==> src/rtl/pal_macrocell.sv <==
// Serially configured PAL core: AND/OR planes with per-output invert/register macrocells.
// Define PAL_READBACK_EN to expose chain bit 0 on CFG_OUT for readback and daisy-chaining.
module pal_macrocell #(
    parameter int N = 8,
    parameter int M = 8,
    parameter int P = 8
) (
    input  logic         CLK,
    input  logic         RST,
    input  logic         CFG_START,
    input  logic         CFG_DATA,
    output logic         CFG_BUSY,
    output logic         CFG_DONE,
    output logic         ARMED,
    input  logic [N-1:0] INPUT_VARS,
`ifdef PAL_READBACK_EN
    output logic         CFG_OUT,
`endif
    output logic [M-1:0] OUTPUT_VALS
);

    localparam int A       = 2 * N * P;
    localparam int B       = A + M * P;
    localparam int CFG_LEN = B + 2 * M;
    localparam int CW      = $clog2(CFG_LEN);
    localparam logic [CW-1:0] LAST = CW'(CFG_LEN - 1);

    typedef enum logic [1:0] {
        IDLE,
        LOAD,
        RUN
    } state_e;

    state_e               state_q, state_d;
    logic [CW-1:0]        cnt_q, cnt_d;
    logic [CFG_LEN-1:0]   chain_q, chain_d;
    logic                 done_q, done_d;
    logic [M-1:0]         mreg_q, mreg_d;

    logic [2*N-1:0]       lit;
    logic [2*N-1:0]       and_bits;
    logic [P-1:0]         term;
    logic [M-1:0]         sum;
    logic [M-1:0]         v;
    logic [M-1:0]         reg_sel;

    always_comb begin
        lit      = '0;
        and_bits = '0;
        term     = '0;
        sum      = '0;
        v        = '0;
        reg_sel  = '0;
        for (int i = 0; i < N; i++) begin
            lit[2*i]   = INPUT_VARS[i];
            lit[2*i+1] = ~INPUT_VARS[i];
        end
        // An empty product term must read 0, not the AND identity.
        for (int p = 0; p < P; p++) begin
            and_bits = chain_q[p*2*N +: 2*N];
            term[p]  = (|and_bits) & (&(lit | ~and_bits));
        end
        for (int m = 0; m < M; m++) begin
            sum[m]     = |(term & chain_q[A+m*P +: P]);
            v[m]       = sum[m] ^ chain_q[B+2*m];
            reg_sel[m] = chain_q[B+2*m+1];
        end
    end

    always_comb begin
        state_d = state_q;
        cnt_d   = cnt_q;
        chain_d = chain_q;
        done_d  = 1'b0;
        unique case (state_q)
            IDLE: begin
                if (CFG_START) begin
                    state_d = LOAD;
                    cnt_d   = '0;
                end
            end
            LOAD: begin
                chain_d = {CFG_DATA, chain_q[CFG_LEN-1:1]};
                if (CFG_START) begin
                    cnt_d = '0;
                end else if (cnt_q == LAST) begin
                    state_d = RUN;
                    cnt_d   = '0;
                    done_d  = 1'b1;
                end else begin
                    cnt_d = cnt_q + CW'(1);
                end
            end
            RUN: begin
                if (CFG_START) begin
                    state_d = LOAD;
                    cnt_d   = '0;
                end
            end
            default: state_d = IDLE;
        endcase
        mreg_d = (state_q == RUN && state_d == RUN) ? v : '0;
    end

    always_ff @(posedge CLK) begin
        if (RST) begin
            state_q <= IDLE;
            cnt_q   <= '0;
            chain_q <= '0;
            done_q  <= 1'b0;
            mreg_q  <= '0;
        end else begin
            state_q <= state_d;
            cnt_q   <= cnt_d;
            chain_q <= chain_d;
            done_q  <= done_d;
            mreg_q  <= mreg_d;
        end
    end

    assign ARMED       = (state_q == RUN);
    assign CFG_BUSY    = (state_q == LOAD);
    assign CFG_DONE    = done_q;
    assign OUTPUT_VALS = ARMED ? ((reg_sel & mreg_q) | (~reg_sel & v)) : '0;

`ifdef PAL_READBACK_EN
    assign CFG_OUT = chain_q[0];
`endif

endmodule

==> config.mk <==
export PLATFORM = ihp-sg13g2
export DESIGN_NAME = pal_macrocell
export DESIGN_NICKNAME = d
export VERILOG_FILES = /design/src/rtl/pal_macrocell.sv
export SDC_FILE = /design/constraint.sdc
export NUM_CORES = 1
export LEC_CHECK = 0
export ABC_AREA = 0
export BUFFER_PORTS_ARGS = -buffer_cell sg13g2_buf_2
export CAP_MARGIN = 10
export CORE_UTILIZATION = 40
export CTS_BUF_LIST = sg13g2_buf_4 sg13g2_buf_8 sg13g2_buf_16
export DETAILED_ROUTE_END_ITERATION = 12
export PLACE_DENSITY = 0.69
export SLEW_MARGIN = 20
export SYNTH_ARGS = -nofsm -noshare
export SYNTH_HDL_FRONTEND = slang
export SYNTH_SLANG_ARGS = --single-unit
==> constraint.sdc <==
create_clock -name CLK -period 1.7 [get_ports CLK]
set_clock_uncertainty 0.2 [all_clocks]
set_input_delay 0.085 -clock CLK [delete_from_list [all_inputs] [get_ports CLK]]
set_output_delay 0.085 -clock CLK [all_outputs]
set_load 0.03 [all_outputs]
==> results of run 1 <==
==> power by group <==
part           total, W  internal, W  switching [W]
sequential      0.00725      0.00724     0.00000358
combinational  0.000446     0.000147       0.000299
clock           0.00485      0.00320        0.00164
==> worst max-delay path: cells and delay by family (launching register included) <==
kind / cells / cell delay (ps)
AOI/OAI and AO/OA: 1 / 150
DFF: 1 / 190
buffers and inverters: 4 / 450
and+or+nand+nor: 5 / 660
==> stage by stage <==
step	total power [W]	hold WS (ps)
CTS	0.0126	103
finish	0.0125	107
global route	0.0128	122
detailed placement	0.00774	91.2
global placement	0.00773	86.4
floorplan	0.00759	-9.24
==> how the worst max path moves through the flow <==
| stage | startpoint | endpoint | slack, ps | cells after the start |
|---|---|---|---|---|
| after CTS | chain_q[99]$_SDFFE_PP0P_ | OUTPUT_VALS[1] | -310 | 9 |
| after detailed placement | INPUT_VARS[4] | OUTPUT_VALS[1] | -100 | 10 |
| after floorplan | INPUT_VARS[3] | OUTPUT_VALS[5] | 230 | 7 |
| after global routing | chain_q[91]$_SDFFE_PP0P_ | OUTPUT_VALS[2] | -460 | 10 |
| after global placement | chain_q[104]$_SDFFE_PP0P_ | OUTPUT_VALS[1] | -80 | 9 |
| final | chain_q[91]$_SDFFE_PP0P_ | OUTPUT_VALS[2] | -330 | 10 |
==> layout by cell type, fill, tap and decap left out, types with 4 or more instances in the layout <==
cell type / netlist / final
nand2_1: 424 / 424
tiehi: 1 / 227
a21oi_1: 215 / 215
buf_1: 63 / 206
dfrbpq_1: 227 / 199
nand4_1: 89 / 89
buf_2: 19 / 66
mux2_1: 54 / 52
buf_8: 0 / 42
nor4_2: 17 / 41
buf_16: 7 / 37
dfrbpq_2: 0 / 28
nand3_1: 26 / 26
nor3_1: 25 / 20
nor3_2: 8 / 13
mux2_2: 10 / 12
buf_4: 3 / 12
inv_1: 11 / 11
nor4_1: 35 / 11
o21ai_1: 10 / 10
and4_2: 10 / 10
a21oi_2: 8 / 8
and4_1: 6 / 6
nand2b_1: 4 / 4
nor2_1: 4 / 4
nor2b_1: 4 / 4
==> state kept, by name, indices dropped and copies added (netlist names) <==
| signal | flops |
|---|---|
| cnt_q | 8 |
| CFG_DONE | 1 |
| mreg_q | 8 |
| chain_q | 208 |
| state_q | 2 |
==> layout make-up <==
class	count	area share
inverter	11	0.00218
tie	227	0.0601
timing repair buffer	324	0.119
clock buffer	42	0.0623
multi-input combinational	964	0.349
sequential	227	0.407
==> repair_timing <==
item,in CTS,in global routing
endpoints found under the hold margin,21,0
pin swaps,50,51
setup buffers,39,24
gates resized for setup,45,49
hold buffers,3,0
endpoints found under the setup margin,8,16
==> cells by family (layout without fill, tap and decap cells) <==
| kind of cell | Yosys count | count (layout) | synth area share |
|---|---|---|---|
| multiplexers | 64 | 64 | 0.0550 |
| AO/OA/AOI/OAI | 235 | 235 | 0.102 |
| AND/OR/NAND/NOR | 660 | 660 | 0.272 |
| XOR/XNOR | 5 | 5 | 0.00338 |
| other | 1 | 227 | 0.000338 |
| buffers and inverters | 104 | 377 | 0.0496 |
| flip-flops | 227 | 227 | 0.518 |
==> layer usage <==
layer,GRT usage,vias up
Metal1,-,5507
Metal5,0,-
Metal3,0.125,368
Metal4,0.000480,19
Metal2,0.203,4883
==> flow_summary.yaml, run 1 <==
place:
  routabilityCongestion: 0.473
  placed_cell_area_um2: 24800
  pre_cts_slack_ps: -101
  dp_cells: 1711
  place_hpwl_um: 32600
  io_buffers: 22
synthesis:
  synth_top_area_share: 0.518
  syn-cell-area_um2: 21500
  ys_warn_count: 1
  synth.avg_cell_area_um2: 16.6
  synth-seq-cells: 227
  yosysTopAreaCell: "dfrbpq_1"
  yosysMostFrequentCell: "nand2_1"
  synth_top_flop_cell: "dfrbpq_1"
  ys_seq_area_frac: 0.518
  syn_inst: 1296
  synth_area_leaders: "dfrbpq_1, nand2_1, a21oi_1, mux2_1, nand4_1"
  ys_top_cells_by_count: "nand2_1, dfrbpq_1, a21oi_1, nand4_1, buf_1"
  ys_types: 34
routing:
  viasPerCell: 6.00
  drc: 0
  ant_nets: 0
  drt-metal2-wl_um: 22900
  wl_metal4_um: 2070
  post_drt_wl_per_cell_um: 24.6
  metal3_length_um: 19000
  vias: 10800
  top_layer_used: "Metal5"
  firstDrtPassIters: 4
  drt_first_iter_violations: 641
  finalWirelength_um: 44100
setup_path:
  critPathKind: "reg2out"
  crit_arrival_ps: 1740
  rr_worst_depth: 16
  cpMostUsedCell: "nand4_1"
  crit_path_max_incr_delay_ps: 190
  crit_chain: "buf_1 > nor4_2 > nand4_1 > buf_4 > nand4_1 > buf_1 > nand4_1 > o21ai_1 > nand3_1 > buf_2"
  required_ps: 1410
  r2r_setup_slack_ps: -270
  critPathMaxFanout: 8
  r2r_end: "mreg_q[5]$_SDFF_PP0_"
  reg2reg_from: "chain_q[6]$_SDFFE_PP0P_"
  worst_setup_path_start_kind: "flop"
  end_kind: "output pin"
  cp_slowest_cell: "dfrbpq_2"
finish:
  final_area_um2: 27400
  fin_cells: 1795
  syn_to_final_growth_pct: 27.8
  register_area_um2: 11200
  fin_util: 0.524
  layout.nets: 1805
  n_fill_cell: 2871
  num_antenna_cells: 0
  drive_gt1_frac: 0.150
  multi_input_area_um2: 9570
clocking:
  clkSinkCount: 227
  clk_pin_slew_ps: 30
  cts_max_level: 3
  cts_tree: "built"
  cts_buffers: 38
  clkLatencyLatePin_ps: 290
  cts_root_buf: "buf_8"
  clockBufferDepth: 3
sta:
  setup_viol_count_final: 10
  tightest_slew_ps: 307
  finalCriticalPeriod_ps: 2030
  drv_fanout: 0
  slew_violations: 0
  setup-tns-final_ps: -2520
  finalHoldViolCount: 0
  relSlewSlack: 0.878
  rsz0062_at_grt: "true"
  fmax_ghz: 0.493
  fin_crit_sh: 1.19
  fin_ws_ps: -330
global_routing:
  grt_pass1_vias: 10500
  grt.total_usage: 0.0800
  grt_max_degree: 9
  grt_overflow: 0
  antenna_found_initial: 0
  grt_pass1_wl_um: 69100
power:
  p_per_area_nw_per_um2: 457
  ir_drop_mv: 11.1
  p_leak_nw: 1720
floorplan:
  core-area_um2: 52400
  num_io_pins: 23
  die_h_um: 267
  die_area_um2: 71100
  die_w_um: 267
  start_util: 0.410
  core.rowCount: 60
  nWellTaps: 0
status:
  violations: "negative setup slack"
  status: "complete, but fails checks"
min_path:
  min_path_cells: 2
  min-delay-start: "chain_q[187]$_SDFFE_PP0P_"
  hp-class: "reg2reg"
  hold_end: "chain_q[186]$_SDFFE_PP0P_"
job:
  cap_violations: 0
(Power assumes the default switching activity.)
==> run 2, diff against run 1 <==
Settings changed: BUFFER_PORTS_ARGS -buffer_cell sg13g2_buf_2 to not set, DONT_BUFFER_PORTS set to 1, PLACE_DENSITY 0.69 to 0.68, SETUP_SLACK_MARGIN set to 0.4.
==> flow_summary.yaml, run 2 (synthesis gave the netlist of run 1 again) <==
global_routing:
  grt.busiest_layer: "Metal2"
  grt_max_degree: 217
  grt_pass1_vias: 10400
  use_metal4: 0.00168
  grt_use_metal2: 0.207
  grtUsagemetal3: 0.126
  grt.total_usage: 0.0815
  grt_pass1_wl_um: 70600
  grt_overflow: 0
  antenna_found_initial: 0
clocking:
  clockBufferDepth: 3
  cts_tree: "built"
  clkLatencyLatePin_ps: 290
  cts_root_buf: "buf_8"
  ctsHoldBuffers: 3
  cts_buffers: 38
  cts_max_level: 3
  clk_pin_slew_ps: 30
  clkSinkCount: 227
floorplan:
  die_area_um2: 71100
  num_io_pins: 23
  nWellTaps: 0
  die_w_um: 267
  core.rowCount: 60
  core-area_um2: 52400
  die_h_um: 267
  start_util: 0.410
place:
  io_buffers: 0
  pre_cts_slack_ps: 29.0
  placed_cell_area_um2: 23600
  routabilityCongestion: 0.449
  place_hpwl_um: 29400
routing:
  ant_nets: 0
  drc: 0
  firstDrtPassIters: 5
  viasPerCell: 6.27
  drt_first_iter_violations: 634
  metal3_length_um: 20000
  post_drt_wl_per_cell_um: 28.2
  finalWirelength_um: 48700
  drt-metal2-wl_um: 26300
  wl_metal4_um: 2360
  vias: 10800
setup_path:
  cp_slowest_cell: "dfrbpq_1"
  critPathKind: "reg2out"
  cpMostUsedCell: "nand4_1"
  r2r_setup_slack_ps: -210
  worst_setup_path_start_kind: "flop"
  path_delay_family: "simple AND/OR/NAND/NOR gates"
  required_ps: 1410
  end_kind: "output pin"
  critPathMaxFanout: 8
  crit_path_max_incr_delay_ps: 210
  crit_arrival_ps: 1720
  crit_chain: "nor4_2 > nand4_1 > buf_4 > nand4_1 > nand4_1 > o21ai_1 > nand3_1 > buf_4"
  cp_num_buf_inv: 2
power:
  ir_drop_mv: 8.41
  p_leak_nw: 1610
  p_per_area_nw_per_um2: 413
sta:
  finalCriticalPeriod_ps: 2000
  whs_ps: -334
  slew_violations: 0
  drv_fanout: 0
  fin_ws_ps: -303
  fmax_ghz: 0.499
  rsz0062_at_grt: "true"
  tightest_slew_ps: 306
  finalHoldViolCount: 217
  relSlewSlack: 0.878
  setup_viol_count_final: 11
  fin_crit_sh: 1.18
finish:
  syn_to_final_growth_pct: 46.3
  n_fill_cell: 2481
  regMostFlops: "chain_q"
  drive_gt1_frac: 0.417
  largest_register_ffs: 208
  layout_common_cells: "tiehi, nand2_1, nand2_2"
  final_area_um2: 31400
  reg_top3: "chain_q x208, cnt_q x8, mreg_q x8"
  layout.nets: 1735
  num_antenna_cells: 0
status:
  status: "complete, but fails checks"
  violations: "negative hold slack, negative setup slack"
job:
  cap_violations: 0
min_path:
  hp-class: "in2reg"
run 2: changes by cell type in the layout (fill, tap and decap cells not counted), sizes merged:
| cell | delta |
|---|---|
| buf | -70 |
run 2: final cells by class:
type | instances | area (um2) | share of cell area
clock buffer | 42 | 1710 | 0.0545
inverter | 11 | 78.0 | 0.00249
multi-input combinational | 964 | 11400 | 0.362
sequential | 227 | 11200 | 0.357
tie | 227 | 1650 | 0.0525
timing repair buffer | 254 | 5380 | 0.171
run 2: power by group:
part,total (W),internal (W),switching [W]
Combinational,0.000872,0.000535,0.000337
Sequential,0.00725,0.00725,0.00000404
Clock,0.00484,0.00320,0.00164
Total,0.0130,0.0110,0.00198
run 2: path summary, 6_finish.rpt:
kind / start / to / cells past startpoint
max: chain_q[82]$_SDFFE_PP0P_ / OUTPUT_VALS[0] / 8
min: RST / chain_q[207]$_SDFFE_PP0P_ / 1
max reg2reg: chain_q[55]$_SDFFE_PP0P_ / mreg_q[7]$_SDFF_PP0_ / 14
min reg2reg: chain_q[39]$_SDFFE_PP0P_ / chain_q[39]$_SDFFE_PP0P_ / 2
run 2: stage by stage:
step                setup TNS (ps)  cells  power (W)   util
finish                       -2260   1725     0.0130  0.599
global route                 -3780   1725     0.0132  0.599
CTS                          -1910   1690     0.0128  0.555
floorplan                        0   1522    0.00759      -
global placement                 0   1578    0.00759  0.450
detailed placement               0   1578    0.00759  0.450
run 2: repair_timing:
item	CTS	global route
setup buffers	67	34
pin swaps	150	125
endpoints found under the hold margin	219	217
resized for setup	460	317
endpoints found under the setup margin	214	235
run 2: metal layers:
layer,part of all wire,up-vias
Metal1,-,5369
Metal2,0.54,5053
Metal3,0.41,389
Metal4,0.048,6
Metal5,0.00072,-
==> run 3, diff against run 2 <==
Settings changed: RECOVER_POWER set to 50.
Clock period 1.7 ns to 2.4 ns, I/O delays scaled along.
==> flow_summary.yaml, run 3 (synthesis gave the netlist of run 1 again) <==
global_routing:
  use_metal4: 0.00150
  grt_use_metal2: 0.206
  grt.total_usage: 0.0811
  grt.busiest_layer: "Metal2"
  grt_pass1_vias: 10500
  grt_pass1_wl_um: 70000
  grt_overflow: 0
  grtUsagemetal3: 0.125
  grt_max_degree: 143
  antenna_found_initial: 0
clocking:
  clkSinkCount: 227
  clk_pin_slew_ps: 30
  cts_tree: "built"
  cts_buffers: 38
  clkLatencyLatePin_ps: 300
  cts_max_level: 3
  cts_root_buf: "buf_8"
  clockBufferDepth: 3
place:
  routabilityCongestion: 0.453
  io_buffers: 0
  pre_cts_slack_ps: 469
  place_hpwl_um: 28900
  placed_cell_area_um2: 22900
sta:
  drv_fanout: 0
  slew_violations: 0
  rsz0062_at_grt: "true"
  finalHoldViolCount: 0
  finalCriticalPeriod_ps: 2160
  relSlewSlack: 0.884
  setup-tns-final_ps: 0
  tightest_slew_ps: 290
  fmax_ghz: 0.464
  fin_ws_ps: 244
  fin_crit_sh: 0.898
  setup_viol_count_final: 0
min_path:
  min-delay-start: "RST"
  hold_end: "chain_q[196]$_SDFFE_PP0P_"
  hp-class: "in2reg"
  min_path_cells: 2
setup_path:
  reg2reg_from: "chain_q[66]$_SDFFE_PP0P_"
  worst_setup_path_start_kind: "flop"
  critPathKind: "reg2reg"
  r2r_setup_slack_ps: 240
  crit_arrival_ps: 2130
  rr_worst_depth: 15
  critPathMaxFanout: 8
  end_kind: "flop"
  r2r_end: "mreg_q[4]$_SDFF_PP0_"
  required_ps: 2370
job:
  cap_violations: 0
power:
  ir_drop_mv: 12.9
  p_leak_nw: 1700
  total_power_w: 0.00879
  p_per_area_nw_per_um2: 314
floorplan:
  core.rowCount: 60
  die_h_um: 267
  num_io_pins: 23
  die_w_um: 267
  die_area_um2: 71100
  core-area_um2: 52400
  nWellTaps: 0
  start_util: 0.410
status:
  status: "complete, no violations"
finish:
  num_antenna_cells: 0
  layout_common_cells: "nand2_1, tiehi, a21oi_1"
  final_area_um2: 28000
  layout.nets: 1801
  n_fill_cell: 2857
  layout_commonest_cell: "nand2_1"
  largest_register_ffs: 208
  reg_top3: "chain_q x208, cnt_q x8, mreg_q x8"
  syn_to_final_growth_pct: 30.4
  drive_gt1_frac: 0.0977
  regMostFlops: "chain_q"
routing:
  drc: 0
  vias: 10800
  post_drt_wl_per_cell_um: 25.5
  drt_first_iter_violations: 633
  viasPerCell: 6.01
  ant_nets: 0
  firstDrtPassIters: 5
  finalWirelength_um: 45600
[run 3: cell count changes in the layout (fill, tap and decap cells not counted), sizes merged]
| cell | change |
|---|---|
| buf | -75 |
| dlygate4sd3 | +141 |
[run 3: metrics by stage]
stage | utilization | instances | hold slack (ps)
2_1_floorplan | - | 1522 | 25.8
3_3_place_gp | 0.437 | 1536 | 14.0
3_5_place_dp | 0.437 | 1536 | 14.3
4_1_cts | 0.523 | 1752 | 115
5_1_grt | 0.534 | 1791 | 124
6_report | 0.534 | 1791 | 66.9
[run 3: worst max-delay path, cell delays in order, from the launching register on]
cell and delay, ps:
dfrbpq_2 190, nor4_2 160, nand4_1 180, buf_1 220, nand4_1 110, nand4_1 240, buf_1 130, buf_1 80
buf_1 70, buf_1 60, buf_1 60, buf_1 60, buf_1 70, buf_1 70, nor3_2 80, nor3_2 50
[run 3: final cells by class]
type                            instances  area [um2]  area share
Multi-Input combinational cell        964        9540       0.341
Sequential cell                       227       11200       0.399
Clock buffer                           42        1710      0.0611
Timing Repair Buffer                  320        3860       0.138
Tie cell                              227        1650      0.0589
Inverter                               11        59.9     0.00214
[run 3: worst max-delay path by stage]
stage | start | endpoint | slack (ps) | depth (start not counted)
2_1_floorplan | INPUT_VARS[3] | OUTPUT_VALS[5] | 860 | 7
3_3_place_gp | chain_q[59]$_SDFFE_PP0P_ | OUTPUT_VALS[1] | 520 | 7
3_5_place_dp | chain_q[60]$_SDFFE_PP0P_ | OUTPUT_VALS[1] | 470 | 7
4_1_cts | chain_q[100]$_SDFFE_PP0P_ | OUTPUT_VALS[1] | 380 | 8
5_1_grt | chain_q[65]$_SDFFE_PP0P_ | OUTPUT_VALS[4] | 120 | 9
6_report | chain_q[66]$_SDFFE_PP0P_ | mreg_q[4]$_SDFF_PP0_ | 240 | 15
[run 3: power breakdown]
group          switching (W)  internal, W
combinational       0.000163    0.0000635
clock                0.00116      0.00227
sequential        0.00000291      0.00513
total                0.00133      0.00746
[run 3: repair_timing]
action	4_1_cts	5_1_grt
endpoints found under the hold margin	219	0
endpoints found under the setup margin	8	80
setup buffers	30	26
gates resized for setup	40	71
pin swaps	14	35
hold buffers	144	0
[run 3: layer usage]
metal	up-vias	wire, um
Metal1	5490	-
Metal2	4963	24100
Metal3	306	19500
Metal4	6	1960
Metal5	-	36
